**config.mk**
```make
export PLATFORM = asap7
export DESIGN_NAME = dmem_arbiter
export DESIGN_NICKNAME = d
export VERILOG_FILES = /design/src/rtl/dmem_arb_pkg.sv /design/src/rtl/rr_arb2.sv /design/src/rtl/dmem_arbiter.sv
export SDC_FILE = /design/constraint.sdc
export NUM_CORES = 1
export LEC_CHECK = 0
export BUFFER_PORTS_ARGS = -buffer_cell BUFx2_ASAP7_75t_R
export CORE_UTILIZATION = 32
export CORNER = TC
export DETAILED_ROUTE_END_ITERATION = 7
export GPL_ROUTABILITY_DRIVEN = 0
export PLACE_DENSITY = 0.62
export SLEW_MARGIN = 5
export SYNTH_ARGS = -nofsm -noshare
export SYNTH_HDL_FRONTEND = slang
export SYNTH_HIERARCHICAL = 1
export SYNTH_MINIMUM_KEEP_SIZE = 0
export SYNTH_SLANG_ARGS = --single-unit
```
**constraint.sdc**
```tcl
# times in ps, capacitances in fF
create_clock -name clk -period 1120 [get_ports clk]
set_input_delay 224 -clock clk [delete_from_list [all_inputs] [get_ports clk]]
set_output_delay 224 -clock clk [all_outputs]
set_load 1 [all_outputs]
```
**src/rtl/dmem_arb_pkg.sv**
```systemverilog
// Shared types and constants for the dmem arbiter slice.
package dmem_arb_pkg;

  localparam int ADDR_W_DEF = 16;
  localparam int DATA_W_DEF = 16;

  // Width of the burst counter; holds MAX_BURST values up to 15.
  localparam int BURST_W = 4;

  typedef enum logic [1:0] {
    OWN_NONE,
    OWN_CPU,
    OWN_DBG
  } owner_t;

  // The requester opposite to o (NONE maps to CPU so a fresh tie favours the CPU).
  function automatic owner_t other_of(input owner_t o);
    return (o == OWN_CPU) ? OWN_DBG : OWN_CPU;
  endfunction

endpackage

```
**src/rtl/rr_arb2.sv**
```systemverilog
// Two-requester round-robin grant logic with a bounded burst per owner.
// Grants are combinational; owner, last and burst_cnt advance at each posedge.
module rr_arb2
  import dmem_arb_pkg::*;
#(
  parameter int MAX_BURST = 4
) (
  input  logic clk,
  input  logic rst,
  input  logic cpu_req,
  input  logic dbg_req,
  output logic cpu_gnt,
  output logic dbg_gnt
);

  localparam logic [BURST_W-1:0] MAX_CNT = BURST_W'(MAX_BURST);
  localparam logic [BURST_W-1:0] ONE_CNT = BURST_W'(1);

  owner_t               owner_q, owner_d;
  owner_t               last_q, last_d;
  logic [BURST_W-1:0]   burst_cnt_q, burst_cnt_d;
  owner_t               gnt;

  // State register: reset leaves no owner and lets the CPU win the first tie.
  always_ff @(posedge clk) begin
    if (!rst) begin
      owner_q     <= OWN_NONE;
      last_q      <= OWN_DBG;
      burst_cnt_q <= '0;
    end else begin
      owner_q     <= owner_d;
      last_q      <= last_d;
      burst_cnt_q <= burst_cnt_d;
    end
  end

  // Grant decision: lone requester wins; on a tie the owner keeps it until its burst is spent.
  always_comb begin
    gnt = OWN_NONE;
    if (rst) begin
      if (cpu_req && !dbg_req) begin
        gnt = OWN_CPU;
      end else if (dbg_req && !cpu_req) begin
        gnt = OWN_DBG;
      end else if (cpu_req && dbg_req) begin
        if (owner_q == OWN_NONE) begin
          gnt = other_of(last_q);
        end else if (burst_cnt_q < MAX_CNT) begin
          gnt = owner_q;
        end else begin
          gnt = other_of(owner_q);
        end
      end
    end
  end

  // Next state: extend the burst on a repeat grant, restart it on a handover, clear on idle.
  always_comb begin
    owner_d     = owner_q;
    last_d      = last_q;
    burst_cnt_d = burst_cnt_q;
    if (gnt == OWN_NONE) begin
      owner_d     = OWN_NONE;
      burst_cnt_d = '0;
    end else begin
      last_d = gnt;
      if (gnt == owner_q) begin
        if (burst_cnt_q < MAX_CNT) begin
          burst_cnt_d = burst_cnt_q + ONE_CNT;
        end
      end else begin
        owner_d     = gnt;
        burst_cnt_d = ONE_CNT;
      end
    end
  end

  assign cpu_gnt = (gnt == OWN_CPU);
  assign dbg_gnt = (gnt == OWN_DBG);

endmodule

```
**src/rtl/dmem_arbiter.sv**
```systemverilog
// Shares single-port dmem between the CPU data port and the debug/loader port.
// Accesses complete in the granted cycle; debug reads are returned one cycle later.
module dmem_arbiter
  import dmem_arb_pkg::*;
#(
  parameter int ADDR_W    = ADDR_W_DEF,
  parameter int DATA_W    = DATA_W_DEF,
  parameter int MAX_BURST = 4
) (
  input  logic              clk,
  input  logic              rst,
  input  logic              cpu_req,
  input  logic              cpu_we,
  input  logic [ADDR_W-1:0] cpu_addr,
  input  logic [DATA_W-1:0] cpu_wdata,
  output logic [DATA_W-1:0] cpu_rdata,
  output logic              cpu_ack,
  output logic              cpu_stall,
  input  logic              dbg_req,
  input  logic              dbg_we,
  input  logic [ADDR_W-1:0] dbg_addr,
  input  logic [DATA_W-1:0] dbg_wdata,
  output logic [DATA_W-1:0] dbg_rdata,
  output logic              dbg_ack,
  output logic              dbg_rvalid,
  output logic              mem_we,
  output logic [ADDR_W-1:0] mem_addr,
  output logic [DATA_W-1:0] mem_wdata,
  input  logic [DATA_W-1:0] mem_rdata
);

  logic              cpu_gnt;
  logic              dbg_gnt;
  logic              dbg_rd;
  logic [DATA_W-1:0] dbg_rdata_q, dbg_rdata_d;
  logic              dbg_rvalid_q, dbg_rvalid_d;

  rr_arb2 #(
    .MAX_BURST (MAX_BURST)
  ) u_rr_arb2 (
    .clk     (clk),
    .rst     (rst),
    .cpu_req (cpu_req),
    .dbg_req (dbg_req),
    .cpu_gnt (cpu_gnt),
    .dbg_gnt (dbg_gnt)
  );

  assign cpu_ack   = cpu_gnt;
  assign dbg_ack   = dbg_gnt;
  assign cpu_stall = cpu_req & ~cpu_gnt;

  // Memory bus mux: idle bus shows the CPU's fields; reset parks it at zero with writes off.
  always_comb begin
    mem_we    = 1'b0;
    mem_addr  = cpu_addr;
    mem_wdata = cpu_wdata;
    if (!rst) begin
      mem_addr  = '0;
      mem_wdata = '0;
    end else if (dbg_gnt) begin
      mem_we    = dbg_we;
      mem_addr  = dbg_addr;
      mem_wdata = dbg_wdata;
    end else if (cpu_gnt) begin
      mem_we    = cpu_we;
    end
  end

  assign cpu_rdata = (cpu_gnt && !cpu_we) ? mem_rdata : '0;

  // Debug read capture: latch data on an acked read, otherwise hold it.
  always_comb begin
    dbg_rd       = dbg_gnt & ~dbg_we;
    dbg_rvalid_d = dbg_rd;
    dbg_rdata_d  = dbg_rd ? mem_rdata : dbg_rdata_q;
  end

  // Debug read-return registers.
  always_ff @(posedge clk) begin
    if (!rst) begin
      dbg_rdata_q  <= '0;
      dbg_rvalid_q <= 1'b0;
    end else begin
      dbg_rdata_q  <= dbg_rdata_d;
      dbg_rvalid_q <= dbg_rvalid_d;
    end
  end

  assign dbg_rdata  = dbg_rdata_q;
  assign dbg_rvalid = dbg_rvalid_q;

endmodule

```
==> summary.md, run 1 <==
| Metric | Value |
|---|---|
| RSZ-0062 raised after global routing | no |
| Iter 0 DRT Violations | 69 |
| Share of the synthesized area in the top cell type | 0.2579 |
| Grt ovf | 0 |
| Drt first pass iters | 2 |
| Ys async rst share | 0 |
| Synth Cell Area | 28.27 µm² |
| Placed cell area | 39.61 µm² |
| Critical path launch point type | input port |
| Detail Placement HPWL | ~630 µm |
| Post-Place Cells | around 460 |
| PostCTS Resize Cnt | 0 |
| Fin crit share | 0.7830 |
| Worst Setup End Kind | output pin |
| Initial Util | 0.3297 |
| Clock period minus worst slack | 876.9 ps |
| Post-DRT Antenna Nets | 0 |
| P&R area growth vs syn | 42.44% |
| Register area share after synthesis | 0.2579 |
| Critical path depth | 8 |
| Ys flop type | DFFHQNx1 |
| CP delay by family, top | buffers and inverters |
| Outcome | finished, final reports clean |
| Clock latency on the worst-skew pair | about 50 ps |
| Post-synthesis cell count | ~260 |
| Postcts setup bufs | 0 |
| Worst Path Arrival | ~650 ps |
| Reg2reg setup slack | roughly 640 ps |
| Row count | 34 |
| Max cap viols | 0 |
| Die ar. | 129.9 µm² |
| Slew headroom | 0.2711 |
| Clk root buf | BUFx2 |
| GRT Total Usage | 0.07092 |
| Final core area utilization | 0.4696 |
| Final non-filler cell total | roughly 470 |
| Yosys warnings | 33 |
| CP Class | in -> out |
| Fin. Hold Viols | 0 |
| TritonCTS buffer count | 3 |
| Lkg Pwr | 0.03932 µW |
| Maximum fanout along the worst path | 55 |
| RR Startpoint | u_rr_arb2/burst_cnt_q[3] |
| #FFs+latches synth | 25 |
| Fill count | 495 |
| H-tree levels | 1 |
| Crit path from | rst |
| Final WL | approximately 770 µm |
| First-pass GRT wire length | 1200 µm |
| Slew @ Worst Pin | between 200 and 250 ps |
| Pwr Total | roughly 72 µW |
| Share of cells above drive strength 1 | 0.6448 |
| Worst setup endpoint | mem_wdata[15] |
| CP Buf/Inv Count | 3 |
| # diodes | 0 |
| Final setup vio count | 0 |
| PortBufs | approximately 150 |
| Die height | approximately 11 µm |
| I/O pins | ~160 |
| Synthesized area per cell | ~0.11 µm² |
| Cts-stage hold buffer count | 0 |
| Power Density | around 1800 mW/mm² |
| Clk_skew | between 2 and 3 ps |
| Drt via density | around 5.8 |
| Worst Path Required | roughly 900 ps |
| DRC | 0 |
| Largest vdd supply drop | between 600 and 700 µV |
| Total number of vias | about 2,700 |
| Most frequent cell after synthesis | AND2x2 |
| Slew Limit Fails | 0 |
| CP max-delay cell | NOR2x1 |
| Area contributors post-synth | DFFHQNx1, AND2x2, AO21x1 |
| Fin area | a little over 40 µm² |
| Critical Path, Cell by Cell | BUFx2 > NAND2x1 > AO31x2 > NOR2x1 > INVx4 > AO21x1 > AND2x2 > BUFx2 |
| Vias in the first global route | between 2,000 and 3,000 |
| Die width | 11.40 µm |
| Post-Syn Nets | about 350 |
| Netlist cell types | 32 |
| Max Buffers Root-to-Sink | 2 |
| Clock sink total | 25 |
| Yosys top cell by area | DFFHQNx1 |
| Largest net degree at the start of global routing | 56 |
| Worst path max stage delay | 102 ps |
| Layout Nets | 484 |
| R2r endpoint | dbg_rdata[3] |
| Core area | 85.76 µm² |
| Highest clock rate | between 1000 and 1500 MHz |
| Clock-pin slew on the worst setup and hold paths | approximately 43 ps |
| Total negative slack | 0 ps |
| HP Class | reg -> reg |
| CTS tree | done |
| WL per Instance | approximately 1.6 µm |
| Post-synth top cells | AND2x2, AO21x1, INVx1 |
| Crit path top cell by count | BUFx2 |
| Reg2reg path depth | 7 |
==> registers in the layout (all words and copies together), names as in the netlist <==
register / flops
dbg_rdata: 16
dbg_rvalid: 1
u_rr_arb2/burst_cnt_q: 4
u_rr_arb2/last_q: 2
u_rr_arb2/owner_q: 2
==> worst reg2reg max path: cells and delay by family (launching register included) <==
family,cells,stage delay (ps)
DFF,1,75
AOI/OAI and AO/OA,2,87
and+or+nand+nor,4,226
buffers and inverters,1,94
==> logic make-up (layout without fill, tap and decap cells) <==
kind of cell | after synthesis | count (layout) | share of synthesized area
and+or+nand+nor | 122 | 122 | 0.3878
AOI/OAI and AO/OA | 59 | 59 | 0.2197
buffers and inverters | 50 | 188 | 0.1171
DFF | 25 | 25 | 0.2579
xor gates and xnor gates | 3 | 3 | 0.01753
==> metrics by stage <==
step	setup slack (ps)	hold WS, ps
floorplan	463.4	50.23
global placement	242.9	51.68
detailed placement	238.9	52.01
CTS	238.3	50.69
global route	203.7	52.41
finish	243.1	50.26
==> where the power goes <==
part	leakage, µW	internal, µW	switching, µW
sequential	0.00553	27.5	0.577
clock	0.000921	11.6	8.55
combinational	0.0329	13.7	9.89
==> how the worst min path moves through the flow <==
stage	slack (ps)	cells past startpoint	to	start
2_1_floorplan	50	1	u_rr_arb2/last_q[1]	u_rr_arb2/last_q[1]
3_3_place_gp	52	1	u_rr_arb2/last_q[1]	u_rr_arb2/last_q[1]
3_5_place_dp	52	1	u_rr_arb2/last_q[1]	u_rr_arb2/last_q[1]
4_1_cts	51	1	u_rr_arb2/last_q[1]	u_rr_arb2/last_q[1]
5_1_grt	52	1	u_rr_arb2/last_q[1]	u_rr_arb2/last_q[1]
6_report	50	1	u_rr_arb2/last_q[1]	u_rr_arb2/last_q[1]
==> layout by cell type (no fill, tap or decap) <==
| cell type | synthesis | routed |
|---|---|---|
| OR2x2 | 2 | 2 |
| AOI22x1 | 1 | 1 |
| XNOR2x1 | 1 | 1 |
| BUFx2 | 10 | 157 |
| AOI21x1 | 2 | 2 |
| AO31x2 | 1 | 1 |
| NAND3x1 | 1 | 1 |
| AO32x2 | 1 | 1 |
| NOR2x1 | 5 | 5 |
| AO21x1 | 33 | 33 |
| AND4x1 | 1 | 1 |
| INVx4 | 1 | 1 |
| INVx3 | 1 | 1 |
| AND5x1 | 1 | 1 |
| NAND2x1 | 4 | 4 |
| XNOR2x2 | 2 | 2 |
| OA31x2 | 1 | 1 |
| AOI211x1 | 1 | 1 |
| OA21x2 | 2 | 2 |
| AND2x2 | 67 | 67 |
| OA211x2 | 16 | 16 |
| INVx5 | 1 | 1 |
| BUFx24 | 0 | 1 |
| AND3x1 | 20 | 20 |
| OAI21x1 | 1 | 1 |
| DFFHQNx1 | 25 | 25 |
| OR3x1 | 18 | 18 |
| INVx1 | 27 | 27 |
| AND2x4 | 2 | 2 |
| NAND2x2 | 1 | 1 |
==> metal layers <==
layer	part of all wire	global-route usage	vias up	wire (µm)
M6	0	0	0	0
M4	0.16	0.05174	86	124
M5	0.091	0.02781	0	70
M7	0	0	-	0
M2	0.33	0.1386	1252	255
M3	0.41	0.1315	210	317
M1	-	-	1126	-
==> cell type report <==
type,count,area [µm²],share of cell area
multi-input combinational,184,17.67,0.4388
timing repair buffer,154,11.23,0.2788
sequential,25,7.290,0.1810
tap,68,1.983,0.04924
inverter,30,1.443,0.03584
clock buffer,4,0.6561,0.01629
No activity file was read; power rests on OpenSTA's default activity.
==> run 2, diff against run 1 <==
==> constraint.sdc (replaced) <==
# times in ps, capacitances in fF
create_clock -name clk -period 902 [get_ports clk]
set_input_delay 180.4 -clock clk [delete_from_list [all_inputs] [get_ports clk]]
set_output_delay 180.4 -clock clk [all_outputs]
set_load 1 [all_outputs]
==> summary.md, run 2 (synthesis gave the netlist of run 1 again) <==
| Metric | Value |
|---|---|
| Worst Path Required | 722 ps (-174 ps) |
| TritonCTS buffer count | 3 (unchanged) |
| Worst path max stage delay | 62 ps (-40 ps) |
| I/O pins | 155 (unchanged) |
| CP max-delay cell | BUFx2 |
| Clk_skew | 5.583 ps (+3.039 ps) |
| CP delay by family, top | buffers and inverters |
| Crit path top cell by count | BUFx2 |
| Commonest non-fill, non-tap cell in the layout | BUFx2 |
| Max Buffers Root-to-Sink | 2 (unchanged) |
| Power Density | 2213 mW/mm² (+24%) |
| Critical path launch point type | input port |
| Fin. Hold Viols | 0 (unchanged) |
| CTS tree | done |
| First-pass GRT wire length | 1212 µm (+1.0%) |
| Detail Placement HPWL | 626.4 µm (about the same) |
| Clock network fraction of design power | 0.283 (+0.002) |
| Post-DRT Antenna Nets | 0 (unchanged) |
| Fill count | 502 (+1.4%) |
| Initial Util | 0.3297 (unchanged) |
| Total negative slack | 0 ps (unchanged) |
| Row count | 34 (unchanged) |
| Max cap viols | 0 (unchanged) |
| Final WL | 773 µm (+0.78%) |
| Vias in the first global route | 2,754 (+0.51%) |
| Die ar. | 129.9 µm² (unchanged) |
| GRT Total Usage | 0.07219 (+0.001278) |
| DRC | 0 (unchanged) |
| Commonest cells after routing, fill and taps aside | BUFx2, AND2x2, AO21x1, INVx1, DFFHQNx1 |
| Post-Place Cells | 462 (+0.22%) |
| CP Buf/Inv Count | 4 (+1) |
| Fin crit share | 0.7984 |
| Highest clock rate | 1389 MHz |
| Final core area utilization | 0.4706 (+0.001020) |
| Clk root buf | BUFx2 |
| HP Class | reg -> reg |
| Postcts setup bufs | 0 (unchanged) |
| Maximum fanout along the worst path | 55 (unchanged) |
| Share of cells above drive strength 1 | 0.6457 (+0.0008924) |
| Drt first pass iters | 2 (unchanged) |
| Total internal power | 65.50 µW (+24%) |
| Lkg Pwr | 0.03950 µW (+0.45%) |
| Outcome | finished, final reports clean |
| Die height | 11.40 µm (unchanged) |
| Iter 0 DRT Violations | 56 (-19%) |
| RSZ-0062 raised after global routing | no |
| Clock period minus worst slack | 720.1 ps |
| Final setup vio count | 0 (unchanged) |
| Total number of vias | 2,702 (+1.0%) |
| # diodes | 0 (unchanged) |
| Slew @ Worst Pin | 186.5 ps (-46.77 ps) |
| Max reg flops | 16 (unchanged) |
| Final non-filler cell total | 466 (+0.22%) |
| Cts-stage hold buffer count | 0 (unchanged) |
| Critical Path, Cell by Cell | BUFx2 > NAND2x1 > AO31x2 > NOR2x1 > BUFx3 > INVx4 > AND4x1 > OR2x2 > BUFx2 |
| Worst Setup End Kind | output pin |
| Sw frac | 0.2661 (+0.001261) |
| Comb pwr share | 0.327 (-0.002) |
| Reg power frac | 0.390 (about the same) |
| Core area | 85.76 µm² (unchanged) |
| Grt ovf | 0 (unchanged) |
| Clock sink total | 25 (unchanged) |
| Largest net degree at the start of global routing | 56 (unchanged) |
| PostCTS Resize Cnt | 0 (unchanged) |
| P&R area growth vs syn | 42.75% |
| Clock-pin slew on the worst setup and hold paths | 44 ps (about the same) |
| Clock latency on the worst-skew pair | 52 ps (+2 ps) |
| H-tree levels | 1 (unchanged) |
| Largest vdd supply drop | 950.0 µV (+42%) |
| PortBufs | 154 (unchanged) |
| Drt via density | 5.798 (+0.83%) |
| Final worst setup slack | 181.9 ps (-61.18 ps) |
| Die width | 11.40 µm (unchanged) |
| Slew Limit Fails | 0 (unchanged) |
| CP Class | in -> out |
| Pre-CTS WS | 180.8 ps (-58.12 ps) |
| WL per Instance | 1.659 µm (+0.57%) |
| Layout Nets | 485 (+0.21%) |
| Slew headroom | 0.4173 (+0.1461) |
| Net Sw Power | 23.76 µW (+25%) |
| Worst Path Arrival | 540 ps (-113 ps) |
## run 2: cell count changes in the layout (fill, tap and decap cells not counted), sizes merged
cell / delta
BUF: +1
## run 2: worst reg2reg max path, stage delays in order (launching register included)
cell,delay [ps]
DFFHQNx1,73
AND2x4,31
OR3x1,39
AO32x2,51
NOR2x1,15
BUFx3,46
INVx4,62
OR3x1,58
OA211x2,36
## run 2: routing by layer
metal  wire length [µm]  part of all wire  track usage  up-vias
M1                    -                 -            -     1127
M2                  265              0.34       0.1457     1281
M3                  308              0.40       0.1298      206
M4                  121              0.16      0.04919       88
M5                   78              0.10      0.03212        0
M6                    0                 0            0        0
M7                    0                 0            0        -
## run 2: path summary, 6_finish.rpt
check	startpoint	end	slack, ps	cells past startpoint
setup / recovery	rst	mem_we	182	9
setup reg to reg	u_rr_arb2/burst_cnt_q[2]	dbg_rdata[3]	491	8
hold / removal	u_rr_arb2/last_q[1]	u_rr_arb2/last_q[1]	51	1
hold reg to reg	u_rr_arb2/last_q[1]	u_rr_arb2/last_q[1]	51	1
## run 2: through the flow
| stage | power (µW) | instance area, µm² | hold WS [ps] |
|---|---|---|---|
| after floorplan | 54.35 | 28.27 | 50.23 |
| after global placement | 65.79 | 39.70 | 51.69 |
| after detailed placement | 65.92 | 39.70 | 53.18 |
| after CTS | 90.09 | 40.36 | 52.23 |
| after global routing | 92.47 | 40.36 | 54.15 |
| final | 89.30 | 40.36 | 51.05 |
## run 2: power groups by stage
stage               Sequential, µW  Clock [µW]  Combinational (µW)
CTS                           34.9        25.6                29.6
global placement              36.4           0                29.4
floorplan                     36.3           0                18.0
detailed placement            36.4           0                29.5
finish                        34.9        25.2                29.2
global route                  35.0        26.5                31.0
## run 2: area by class of cell
class | count | area, µm² | area share
tap | 68 | 1.983 | 0.04913
timing repair buffer | 155 | 11.31 | 0.2803
inverter | 30 | 1.443 | 0.03577
multi-input combinational | 184 | 17.67 | 0.4379
clock buffer | 4 | 0.6561 | 0.01626
sequential | 25 | 7.290 | 0.1806
